### src/rtl/mdclcg_stream_gen_pkg.sv
// mdclcg_stream_gen_pkg: shared state encoding, default LCG constants and a counter-width helper
package mdclcg_stream_gen_pkg;
  typedef enum logic [1:0] {ST_IDLE, ST_WARMUP, ST_RUN} state_e;
  localparam int R1_DEF = 6;
  localparam int R2_DEF = 5;
  localparam int R3_DEF = 4;
  localparam int R4_DEF = 2;
  localparam int B1_DEF = 43;
  localparam int B2_DEF = 19;
  localparam int B3_DEF = 23;
  localparam int B4_DEF = 59;
  localparam int WARMUP_DEF = 8;
  function automatic int cnt_w(input int n);
    return (n <= 2) ? 1 : $clog2(n);
  endfunction
endpackage

### src/rtl/mdclcg_stream_gen_if.sv
// mdclcg_stream_gen_if: seed/config inputs and valid/ready output stream of the generator
// master: generator side (drives out_data/out_valid/busy)
// slave:  seed source / consumer side (drives seeds, seed_load, enable, out_ready)
interface mdclcg_stream_gen_if #(
  parameter int WIDTH = 32,
  parameter int OUT_W = 32
);
  logic             seed_load;
  logic [WIDTH-1:0] seed_x;
  logic [WIDTH-1:0] seed_y;
  logic [WIDTH-1:0] seed_p;
  logic [WIDTH-1:0] seed_q;
  logic             enable;
  logic [OUT_W-1:0] out_data;
  logic             out_valid;
  logic             out_ready;
  logic             busy;
  modport master (
    input  seed_load, seed_x, seed_y, seed_p, seed_q, enable, out_ready,
    output out_data, out_valid, busy
  );
  modport slave (
    output seed_load, seed_x, seed_y, seed_p, seed_q, enable, out_ready,
    input  out_data, out_valid, busy
  );
endinterface

### src/rtl/mdclcg_stream_gen_lcg_step.sv
// mdclcg_lcg_step: one shift-add LCG step, s_o = s_i + (s_i << R) + B mod 2^WIDTH
// s_i: current state, s_o: next state
module mdclcg_lcg_step #(
  parameter int WIDTH = 32,
  parameter int R     = 6,
  parameter int B     = 43
) (
  input  logic [WIDTH-1:0] s_i,
  output logic [WIDTH-1:0] s_o
);
  localparam logic [WIDTH-1:0] INC = WIDTH'(B);
  assign s_o = s_i + ((R >= WIDTH) ? '0 : (s_i << R)) + INC;
endmodule

### src/rtl/mdclcg_stream_gen.sv
// mdclcg_stream_gen: modified dual-CLCG random bit generator packed into OUT_W-bit valid/ready words
// clk/rst: clock and synchronous active-high reset
// bus (master): seed_load + seeds + enable in, out_data/out_valid/busy out, out_ready in
module mdclcg_stream_gen
  import mdclcg_stream_gen_pkg::*;
#(
  parameter int WIDTH  = 32,
  parameter int OUT_W  = 32,
  parameter int R1     = R1_DEF,
  parameter int R2     = R2_DEF,
  parameter int R3     = R3_DEF,
  parameter int R4     = R4_DEF,
  parameter int B1     = B1_DEF,
  parameter int B2     = B2_DEF,
  parameter int B3     = B3_DEF,
  parameter int B4     = B4_DEF,
  parameter int WARMUP = WARMUP_DEF
) (
  input logic                clk,
  input logic                rst,
  mdclcg_stream_gen_if.master bus
);
  localparam int CNT_W = cnt_w(OUT_W);
  localparam int WC_W  = cnt_w(WARMUP + 1);
  state_e           state_q, state_d;
  logic [WIDTH-1:0] x_q, y_q, p_q, q_q, x_d, y_d, p_d, q_d, x_n, y_n, p_n, q_n;
  logic [CNT_W-1:0] cnt_q, cnt_d;
  logic [WC_W-1:0]  wc_q, wc_d;
  logic [OUT_W-1:0] pack_q, pack_d, data_q, data_d, word;
  logic             valid_q, valid_d, z, full, step, adv;
  mdclcg_lcg_step #(.WIDTH(WIDTH), .R(R1), .B(B1)) u_x (.s_i(x_q), .s_o(x_n));
  mdclcg_lcg_step #(.WIDTH(WIDTH), .R(R2), .B(B2)) u_y (.s_i(y_q), .s_o(y_n));
  mdclcg_lcg_step #(.WIDTH(WIDTH), .R(R3), .B(B3)) u_p (.s_i(p_q), .s_o(p_n));
  mdclcg_lcg_step #(.WIDTH(WIDTH), .R(R4), .B(B4)) u_q (.s_i(q_q), .s_o(q_n));
  assign z    = y_q[0] ? (x_q > y_q) : (p_q > q_q);
  assign full = cnt_q == CNT_W'(OUT_W - 1);
  // a full packer may not complete another word while the previous one is still held
  assign step = (state_q == ST_RUN) && bus.enable && !(valid_q && !bus.out_ready && full);
  assign adv  = (state_q == ST_WARMUP) || step;
  assign word = pack_q | (OUT_W'(z) << cnt_q);
  always_comb begin
    state_d = state_q;
    x_d     = adv ? x_n : x_q;
    y_d     = adv ? y_n : y_q;
    p_d     = adv ? p_n : p_q;
    q_d     = adv ? q_n : q_q;
    cnt_d   = cnt_q;
    wc_d    = wc_q;
    pack_d  = pack_q;
    data_d  = data_q;
    valid_d = valid_q && !bus.out_ready;
    if (state_q == ST_WARMUP) begin
      wc_d    = wc_q - 1'b1;
      state_d = (wc_q == WC_W'(1)) ? ST_RUN : ST_WARMUP;
    end
    if (step) begin
      pack_d  = full ? '0 : word;
      cnt_d   = full ? '0 : cnt_q + 1'b1;
      data_d  = full ? word : data_q;
      valid_d = full || valid_d;
    end
    if (bus.seed_load) begin
      x_d     = bus.seed_x;
      y_d     = bus.seed_y;
      p_d     = bus.seed_p;
      q_d     = bus.seed_q;
      cnt_d   = '0;
      pack_d  = '0;
      valid_d = 1'b0;
      wc_d    = WC_W'(WARMUP);
      state_d = (WARMUP == 0) ? ST_RUN : ST_WARMUP;
    end
  end
  always_ff @(posedge clk) begin
    if (rst) begin
      state_q <= ST_IDLE;
      x_q     <= '0;
      y_q     <= '0;
      p_q     <= '0;
      q_q     <= '0;
      cnt_q   <= '0;
      wc_q    <= '0;
      pack_q  <= '0;
      data_q  <= '0;
      valid_q <= 1'b0;
    end else begin
      state_q <= state_d;
      x_q     <= x_d;
      y_q     <= y_d;
      p_q     <= p_d;
      q_q     <= q_d;
      cnt_q   <= cnt_d;
      wc_q    <= wc_d;
      pack_q  <= pack_d;
      data_q  <= data_d;
      valid_q <= valid_d;
    end
  end
  assign bus.out_data  = data_q;
  assign bus.out_valid = valid_q;
  assign bus.busy      = state_q != ST_IDLE;
endmodule

### src/flat_wrapper.sv
// flat-port wrapper written by rule: the top's interface ports become plain ports
module mdclcg_stream_gen_flat import mdclcg_stream_gen_pkg::*;
#(
  parameter int WIDTH  = 32,
  parameter int OUT_W  = 32,
  parameter int R1     = R1_DEF,
  parameter int R2     = R2_DEF,
  parameter int R3     = R3_DEF,
  parameter int R4     = R4_DEF,
  parameter int B1     = B1_DEF,
  parameter int B2     = B2_DEF,
  parameter int B3     = B3_DEF,
  parameter int B4     = B4_DEF,
  parameter int WARMUP = WARMUP_DEF
)
  (clk, rst, bus_seed_load, bus_seed_x, bus_seed_y, bus_seed_p, bus_seed_q, bus_enable, bus_out_ready, bus_out_data, bus_out_valid, bus_busy);
  mdclcg_stream_gen_if #(.WIDTH(WIDTH), .OUT_W(OUT_W)) bus_i ();
  input logic clk;
  input logic rst;
  input wire logic [$bits(bus_i.seed_load)-1:0] bus_seed_load;
  input wire logic [$bits(bus_i.seed_x)-1:0] bus_seed_x;
  input wire logic [$bits(bus_i.seed_y)-1:0] bus_seed_y;
  input wire logic [$bits(bus_i.seed_p)-1:0] bus_seed_p;
  input wire logic [$bits(bus_i.seed_q)-1:0] bus_seed_q;
  input wire logic [$bits(bus_i.enable)-1:0] bus_enable;
  input wire logic [$bits(bus_i.out_ready)-1:0] bus_out_ready;
  output wire logic [$bits(bus_i.out_data)-1:0] bus_out_data;
  output wire logic [$bits(bus_i.out_valid)-1:0] bus_out_valid;
  output wire logic [$bits(bus_i.busy)-1:0] bus_busy;
  assign bus_i.seed_load = bus_seed_load;
  assign bus_i.seed_x = bus_seed_x;
  assign bus_i.seed_y = bus_seed_y;
  assign bus_i.seed_p = bus_seed_p;
  assign bus_i.seed_q = bus_seed_q;
  assign bus_i.enable = bus_enable;
  assign bus_i.out_ready = bus_out_ready;
  assign bus_out_data = bus_i.out_data;
  assign bus_out_valid = bus_i.out_valid;
  assign bus_busy = bus_i.busy;
  mdclcg_stream_gen #(.WIDTH(WIDTH), .OUT_W(OUT_W), .R1(R1), .R2(R2), .R3(R3), .R4(R4), .B1(B1), .B2(B2), .B3(B3), .B4(B4), .WARMUP(WARMUP)) u_core (.clk(clk), .rst(rst), .bus(bus_i));
endmodule
### config.mk
export PLATFORM = ihp-sg13g2
export DESIGN_NAME = mdclcg_stream_gen_flat
export DESIGN_NICKNAME = d
export VERILOG_FILES = /design/src/rtl/mdclcg_stream_gen_pkg.sv /design/src/rtl/mdclcg_stream_gen_if.sv /design/src/rtl/mdclcg_stream_gen_lcg_step.sv /design/src/rtl/mdclcg_stream_gen.sv /design/src/flat_wrapper.sv
export SDC_FILE = /design/constraint.sdc
export NUM_CORES = 1
export LEC_CHECK = 0
export BUFFER_PORTS_ARGS = -buffer_cell sg13g2_buf_2
export CAP_MARGIN = 20
export CORE_UTILIZATION = 65
export DETAILED_ROUTE_END_ITERATION = 10
export PLACE_DENSITY = 0.86
export SYNTH_ARGS = -nofsm -noshare
export SYNTH_HDL_FRONTEND = slang
export SYNTH_SLANG_ARGS = --single-unit
### constraint.sdc
create_clock -name clk -period 4.9 [get_ports clk]
set_input_delay 0.98 -clock clk [delete_from_list [all_inputs] [get_ports clk]]
set_output_delay 0.98 -clock clk [all_outputs]
set_load 0.005 [all_outputs]
==> results of run 1 <==
[worst paths after layout]
path         slack (ps)  depth (start not counted)         startpoint                end
min reg2reg         280                          1  u_core.pack_q[31]  u_core.pack_q[31]
max                 820                         21      u_core.q_q[5]     u_core.q_q[30]
min                 280                          1  u_core.pack_q[31]  u_core.pack_q[31]
max reg2reg         820                         21      u_core.q_q[5]     u_core.q_q[30]
[cells by family after synthesis]
kind of cell,share of synthesized area [%]
AND/OR/NAND/NOR,28.94
AO/OA/AOI/OAI,20.39
buffers and inverters,10.72
XOR/XNOR,12.59
flip-flops,27.00
multiplexers,0.3432
other,0.01961
[power by group through the flow]
stage | logic (mW) | clock network, mW | registers (mW)
global placement | 0.854 | 0 | 2.44
global route | 1.02 | 1.49 | 2.43
CTS | 0.900 | 1.43 | 2.43
floorplan | 0.770 | 0 | 2.37
finish | 0.921 | 1.42 | 2.43
detailed placement | 0.891 | 0 | 2.44
[metrics by stage]
step	cells	hold slack [ps]	worst slack (ps)	instance area (µm²)	total power [mW]
2_1_floorplan	3266	255.3	2019	38490	3.143
3_3_place_gp	3333	266.0	1138	38560	3.294
3_5_place_dp	3333	267.2	935.3	38560	3.335
4_1_cts	3367	276.5	920.3	39960	4.754
5_1_grt	3367	288.3	452.5	39960	4.939
6_report	3367	279.2	820.5	39960	4.768
[synthesized netlist by cell type, drive strengths merged (9+ instances only)]
| cell type | instances |
|---|---|
| nor2 | 468 |
| buf | 355 |
| nand2 | 325 |
| a21oi | 300 |
| o21ai | 294 |
| xnor2 | 253 |
| dfrbpq | 204 |
| inv | 119 |
| nor3 | 101 |
| nand3 | 87 |
| xor2 | 68 |
| nand2b | 67 |
| a22oi | 65 |
| a221oi | 59 |
| a21o | 45 |
| nor2b | 43 |
| and2 | 42 |
| or2 | 40 |
| nand4 | 34 |
| nor4 | 24 |
| and3 | 23 |
| or3 | 16 |
| and4 | 11 |
| nand3b | 9 |
[cell type report]
cell class                      count  share of cell area [%]
Sequential cell                   204                   25.01
Inverter                          119                   1.680
Timing Repair Buffer              422                   8.423
Tie cell                          204                   3.705
Multi-Input combinational cell   2384                   57.68
Clock buffer                       33                   3.474
Clock inverter                      1                 0.02725
[cell usage in the layout (no fill, tap or decap), drive strengths merged]
| cell | Yosys | routed |
|---|---|---|
| nand3 | 87 | 87 |
| a22oi | 65 | 65 |
| a221oi | 59 | 59 |
| nor2b | 43 | 43 |
| and4 | 11 | 11 |
| mux2 | 7 | 7 |
| nor4 | 24 | 24 |
| and3 | 23 | 23 |
| nand2 | 325 | 325 |
| nand3b | 9 | 9 |
| or4 | 3 | 3 |
| nor2 | 468 | 468 |
| or2 | 40 | 40 |
| tiehi | 1 | 204 |
| xor2 | 68 | 68 |
| and2 | 42 | 42 |
| a21oi | 300 | 300 |
| buf | 355 | 455 |
| o21ai | 294 | 294 |
| nand2b | 67 | 67 |
| or3 | 16 | 16 |
| dfrbpq | 204 | 204 |
| xnor2 | 253 | 253 |
| inv | 119 | 120 |
| nor3 | 101 | 101 |
| a21o | 45 | 45 |
| nand4 | 34 | 34 |
[state kept, by name, summed over array words and instances (netlist names)]
name                  count
u_core.cnt_q              5
u_core.y_q               32
u_core.p_q               32
u_core.bus.out_valid      1
u_core.bus.out_data      32
u_core.q_q               32
u_core.state_q            2
u_core.pack_q            32
u_core.x_q               32
u_core.wc_q               4
[per-layer routing]
metal | routed length (µm) | vias up | GRT usage (%)
Metal1 | - | 10760 | -
Metal2 | 41610 | 9835 | 36.60
Metal3 | 33680 | 1222 | 20.19
Metal4 | 7137 | 15 | 0.8125
Metal5 | 148 | - | 0
==> summary.md, run 1 <==
| Metric | Value |
|---|---|
| Row Count | `62` |
| Maximum clock insertion buffer count | `3` |
| Detailed-route via count | `21.83k` |
| Area share of the largest cell type after synthesis | `between 20% and 30%` |
| Total gr overflow | `0` |
| Yosys warns | `1` |
| Worst Skew | `21.11 ps` |
| Max-fanout violation count | `0` |
| Seq/Total Area, Yosys | `between 20% and 30%` |
| RSZ-0062 raised after global routing | `no` |
| Detail Route Antenna Nets | `0` |
| Max-cap violations | `0` |
| Top cells by area, synth | `dfrbpq_1, xnor2_1, nor2_1` |
| Global-route wire length before repair | `about 130000 µm` |
| Setup repair bufs after CTS | `0` |
| Cells after synthesis | `3063` |
| Clk pwr share | `29.8%` |
| WS Path Type | `reg2reg` |
| H-tree depth | `2` |
| CTS tree | `done` |
| Cell Int Power | `about 3.6 mW` |
| Final Core Density | `roughly 72%` |
| Yosys top cell by area | `dfrbpq_1` |
| Avg Vias per Cell | `approximately 6.5` |
| Setup crit start kind | `flip-flop` |
| DIE AREA | `between 0.07 and 0.08 mm²` |
| # port buffers | `around 170` |
| Reg area | `approximately 0.010 mm²` |
| CP max stage cell | `a221oi_1` |
| Final setup viols | `0` |
| Aggregate global-route resource usage | `~14%` |
| Drt first pass iters | `5` |
| Fin. Hold Viols | `0` |
| Synthesized area | `~0.037 mm²` |
| Slew Viols, Final | `0` |
| Number of global-route vias before repair | `~21k` |
| Final worst-path cycle share | `a little over four fifths` |
| TAP cells | `0` |
| Maximum vdd drop | `approximately 5300 µV` |
| # clock sinks | `approximately 200` |
| Syn-to-layout area delta | `7.951%` |
| Period minus WS final | `a little over 4000 ps` |
| Hold Path Class | `reg2reg` |
| Core area | `around 0.056 mm²` |
| Clock Tree Root | `buf_8` |
| Number of CTS-inserted buffers | `31` |
| # IOs | `approximately 170` |
| Slew @ Worst Pin | `about 530 ps` |
| Die height | `~270 µm` |
| Power per cell area | `~120 mW/mm²` |
| CP Data Required Time | `between 5000 and 6000 ps` |
| Prevailing post-synth register cell | `dfrbpq_1` |
| Initial Utilization | `between 60 and 70%` |
| Quantity of hold-fixing buffers added after cts | `0` |
| Worst-path fanout max | `8` |
| Crit-path cells | `buf_1 > buf_1 > xnor2_1 > o21ai_1 > o21ai_1 > a21oi_2 > a221oi_1 > a21oi_1 > a221oi_1 > o21ai_1 > a22oi_1 > nand3_1 > a221oi_1 > a21oi_2 > or3_1 > mux2_1 > a221oi_1 > a21oi_1 > xnor2_1 > o21ai_1 > nor2_1` |
| Initial antenna violation count | `0` |
| Syn_area_per_cell | `between 10 and 15 µm²` |
| Maximum clock rate | `245.1 MHz` |
| Worst skew pair latency | `~320 ps` |
| Multi-input logic area | `0.02305 mm²` |
| Lkg Pwr | `1184 nW` |
| Comb power frac | `19.3%` |
| Switching Power | `1.169 mW` |
| Post-DP HPWL | `65740 µm` |
| Top Family by Delay on Critical Path | `compound AO/OA/AOI/OAI gates` |
| Wire length per cell | `roughly 25 µm` |
| Synth unique cells | `42` |
| Register share of total power | `50.9%` |
| Post-synthesis register bit count | `just over 200` |
| Nets@finish | `3499` |
| Crit-path max cell delay | `~540 ps` |
| Die X | `273.6 µm` |
| Clk pin slew, worst setup/hold paths | `roughly 30 ps` |
| Ant diodes | `0` |
| Total Wirelength | `roughly 83000 µm` |
| Layout cell share with drive strength beyond 1 | `6.890%` |
| Buffers plus inverters on the worst setup path | `2` |
| CP endpoint kind | `flip-flop` |
| Status | `finished, final reports clean` |
| Remaining DRCs | `0` |
| Largest net degree at the start of global routing | `9` |
| FILL cells | `2763` |
| Slew margin rel. | `between 70% and 80%` |
| First-iteration detailed-routing DRC count | `2109` |
| GP Congestion | `~0.53` |
| CP arrival | `4270 ps` |
| Sw Share | `around a quarter` |
| Setup_tns | `0 ps` |
| Cts repair resizes | `0` |
(Power assumes the default switching activity.)
==> run 2: changes to the inputs <==
- ABC_AREA: not set -> 1
- CORE_UTILIZATION: 65 -> 62
- PLACE_DENSITY: 0.86 -> 0.84
- clock period: 4.9 -> 3.8 ns (I/O delays scaled with it)
==> run 2 against run 1 <==
  * First-iteration DRC count is 40% lower
  * Flip-flop and latch count is the same
  * Largest power group unchanged
  * Register-to-register slack got worse by 290 ps
  * Critical path type unchanged
  * Core utilization decreased by 2.6 points
  * Non-clock buffer count down 136
==> summary.md, run 2 <==
| Metric | Value |
|---|---|
| Worst-path fanout max | `7` |
| Commonest non-fill, non-tap cell in the layout | `nand2_1` |
| Core area | `between 0.04 and 0.05 mm²` |
| Total gr overflow | `0` |
| Synth cell count leaders | `nand2_1, o21ai_1, a21oi_1` |
| DIE AREA | `between 0.06 and 0.07 mm²` |
| Synth unique cells | `36` |
| Syn-to-layout area delta | `9.779%` |
| Max-cap violations | `0` |
| Prevailing post-synth register cell | `dfrbpq_1` |
| Die height | `about 260 µm` |
| CP Data Required Time | `about 4000 ps` |
| Final Core Density | `69.02%` |
| Total Wirelength | `68300 µm` |
| Avg Vias per Cell | `approximately 6.3` |
| Detailed-route via count | `about 17k` |
| Syn_area_per_cell | `around 13 µm²` |
| Hold Path Class | `reg2reg` |
| Slew Viols, Final | `0` |
| CP max stage cell | `dfrbpq_1` |
| Clock Tree Root | `buf_8` |
| Final worst-path cycle share | `a little under nine tenths` |
| Yosys warns | `1` |
| Switching Power | `~1.6 mW` |
| Most frequent cells in the layout | `nand2_1, o21ai_1, a21oi_1` |
| Most frequent CP cell | `nand2_2` |
| Global-route wire length before repair | `107300 µm` |
| Worst Skew | `approximately 14 ps` |
| Count leader, synth | `nand2_1` |
| Lkg Pwr | `around 1100 nW` |
| Slew @ Worst Pin | `roughly 440 ps` |
| CP endpoint kind | `flip-flop` |
| CTS tree | `done` |
| CP arrival | `about 3500 ps` |
| Seq/Total Area, Yosys | `around 33%` |
| Area share of the largest cell type after synthesis | `roughly a third` |
| FILL cells | `~2.5k` |
| First-iteration detailed-routing DRC count | `around 1.3k` |
| Largest net degree at the start of global routing | `9` |
| Reg2Reg Setup Slack | `530 ps` |
| Cts repair resizes | `0` |
| Wire length per cell | `about 25 µm` |
| Clk pin slew, worst setup/hold paths | `30 ps` |
| Worst Min Path Start | `u_core.pack_q[31]` |
| Setup crit start kind | `flip-flop` |
| Status | `finished, final reports clean` |
| Layout cell share with drive strength beyond 1 | `approximately an eighth` |
| GP Congestion | `about 0.53` |
| Top cells by area, synth | `dfrbpq_1, nand2_1, o21ai_1` |
| Sw Share | `~26%` |
| Initial antenna violation count | `0` |
| Aggregate global-route resource usage | `a little over an eighth` |
| Worst skew pair latency | `310 ps` |
| Register share of total power | `50.9%` |
| Metal4 WL | `~4800 µm` |
| Cells after synthesis | `between 2k and 2.5k` |
| Metal3 WL post-DR | `approximately 30000 µm` |
| Post-DP HPWL | `around 55000 µm` |
| Period minus WS final | `around 3300 ps` |
| R2R cell count | `35` |
| Cell Int Power | `4.746 mW` |
| Power per cell area | `190.5 mW/mm²` |
| Clk pwr share | `approximately 29%` |
| Maximum vdd drop | `8423 µV` |
| Detail Route Antenna Nets | `0` |
| Die X | `256.8 µm` |
| Reg-to-reg endpoint | `u_core.y_q[31]` |
| Ant diodes | `0` |
| Comb power frac | `between 20% and 30%` |
| Total power | `around 6.4 mW` |
| Critical path origin | `u_core.y_q[0]` |
| H-tree depth | `2` |
| Slew margin rel. | `82.26%` |
| Nets@finish | `around 2.9k` |
| Final setup viols | `0` |
| Setup repair bufs after CTS | `0` |
| Placed inst area | `about 0.032 mm²` |
| Number of CTS-inserted buffers | `31` |
| Fin. Hold Viols | `0` |
| Crit-path max cell delay | `about 270 ps` |
| Max-fanout violation count | `0` |
| WS Path Type | `reg2reg` |
| Quantity of hold-fixing buffers added after cts | `0` |
| Post-route cell area | `around 0.033 mm²` |
| Synthesized area | `0.03050 mm²` |
| Maximum clock insertion buffer count | `3` |
| Initial Utilization | `62.87%` |
| Post-synthesis register bit count | `between 200 and 250` |
| Setup_tns | `0 ps` |
| # IOs | `167` |
| Maximum clock rate | `about 310 MHz` |
| Top Family by Delay on Critical Path | `simple AND/OR/NAND/NOR gates` |
| Remaining DRCs | `0` |
| RSZ-0062 raised after global routing | `no` |
| Buffers plus inverters on the worst setup path | `0` |
| Row Count | `58` |
| Number of global-route vias before repair | `between 15k and 20k` |
| Wl on Metal2 | `between 30000 and 40000 µm` |
| Crit path to | `u_core.y_q[31]` |
| Worst r2r src | `u_core.y_q[0]` |
| Critical Path Stages | `35` |
| Drt first pass iters | `5` |
| # clock sinks | `between 200 and 250` |
| Yosys top cell by area | `dfrbpq_1` |
| TAP cells | `0` |
| # port buffers | `166` |
-- run 2: cell families (layout without fill, tap and decap cells) --
family          count (synthesis)  in the layout  synth area share (%)
buf+inv                       504            610                 13.38
compound gates                655            655                 21.65
xor+xnor                      132            132                 6.282
flops                         204            204                 32.77
simple gates                  929            929                 25.90
other cells                     1            204               0.02379
-- run 2: how the worst min path moves through the flow --
stage	to	slack [ps]	cells past startpoint
2_1_floorplan	u_core.pack_q[31]	260	1
3_3_place_gp	u_core.pack_q[31]	270	1
3_5_place_dp	u_core.pack_q[31]	270	1
4_1_cts	u_core.pack_q[31]	280	1
5_1_grt	u_core.pack_q[31]	300	1
6_report	u_core.pack_q[31]	280	1
-- run 2: per-layer routing --
metal	track usage, %	part of all wire, %	vias to the layer above
Metal1	-	-	8580
Metal2	33.08	49	7723
Metal3	21.01	44	817
Metal4	0.5848	7.1	13
Metal5	0	0.14	-
-- run 2: power groups by stage --
| stage | sequential (mW) | clock, mW | combinational (mW) |
|---|---|---|---|
| 2_1_floorplan | 3.12 | 0 | 1.17 |
| 3_3_place_gp | 3.26 | 0 | 1.22 |
| 3_5_place_dp | 3.27 | 0 | 1.27 |
| 4_1_cts | 3.24 | 1.83 | 1.28 |
| 5_1_grt | 3.26 | 1.92 | 1.45 |
| 6_report | 3.24 | 1.83 | 1.31 |
-- run 2: per-stage QoR --
step	setup WS, ps	hold slack [ps]	instances
2_1_floorplan	1172	257.6	2628
3_3_place_gp	822.7	268.2	2700
3_5_place_dp	661.6	274.2	2700
4_1_cts	615.9	282.0	2734
5_1_grt	254.6	298.5	2734
6_report	534.3	278.9	2734
-- run 2: final cells by class --
cell class	count	area, µm²	area share [%]
tie cells	204	1481	4.422
flip-flops and latches	204	9994	29.85
clock inverters	1	10.89	0.03251
clock buffers	33	1388	4.145
repair buffers	286	2382	7.115
multi-input cells	1716	16420	49.04
inverters	290	1809	5.402
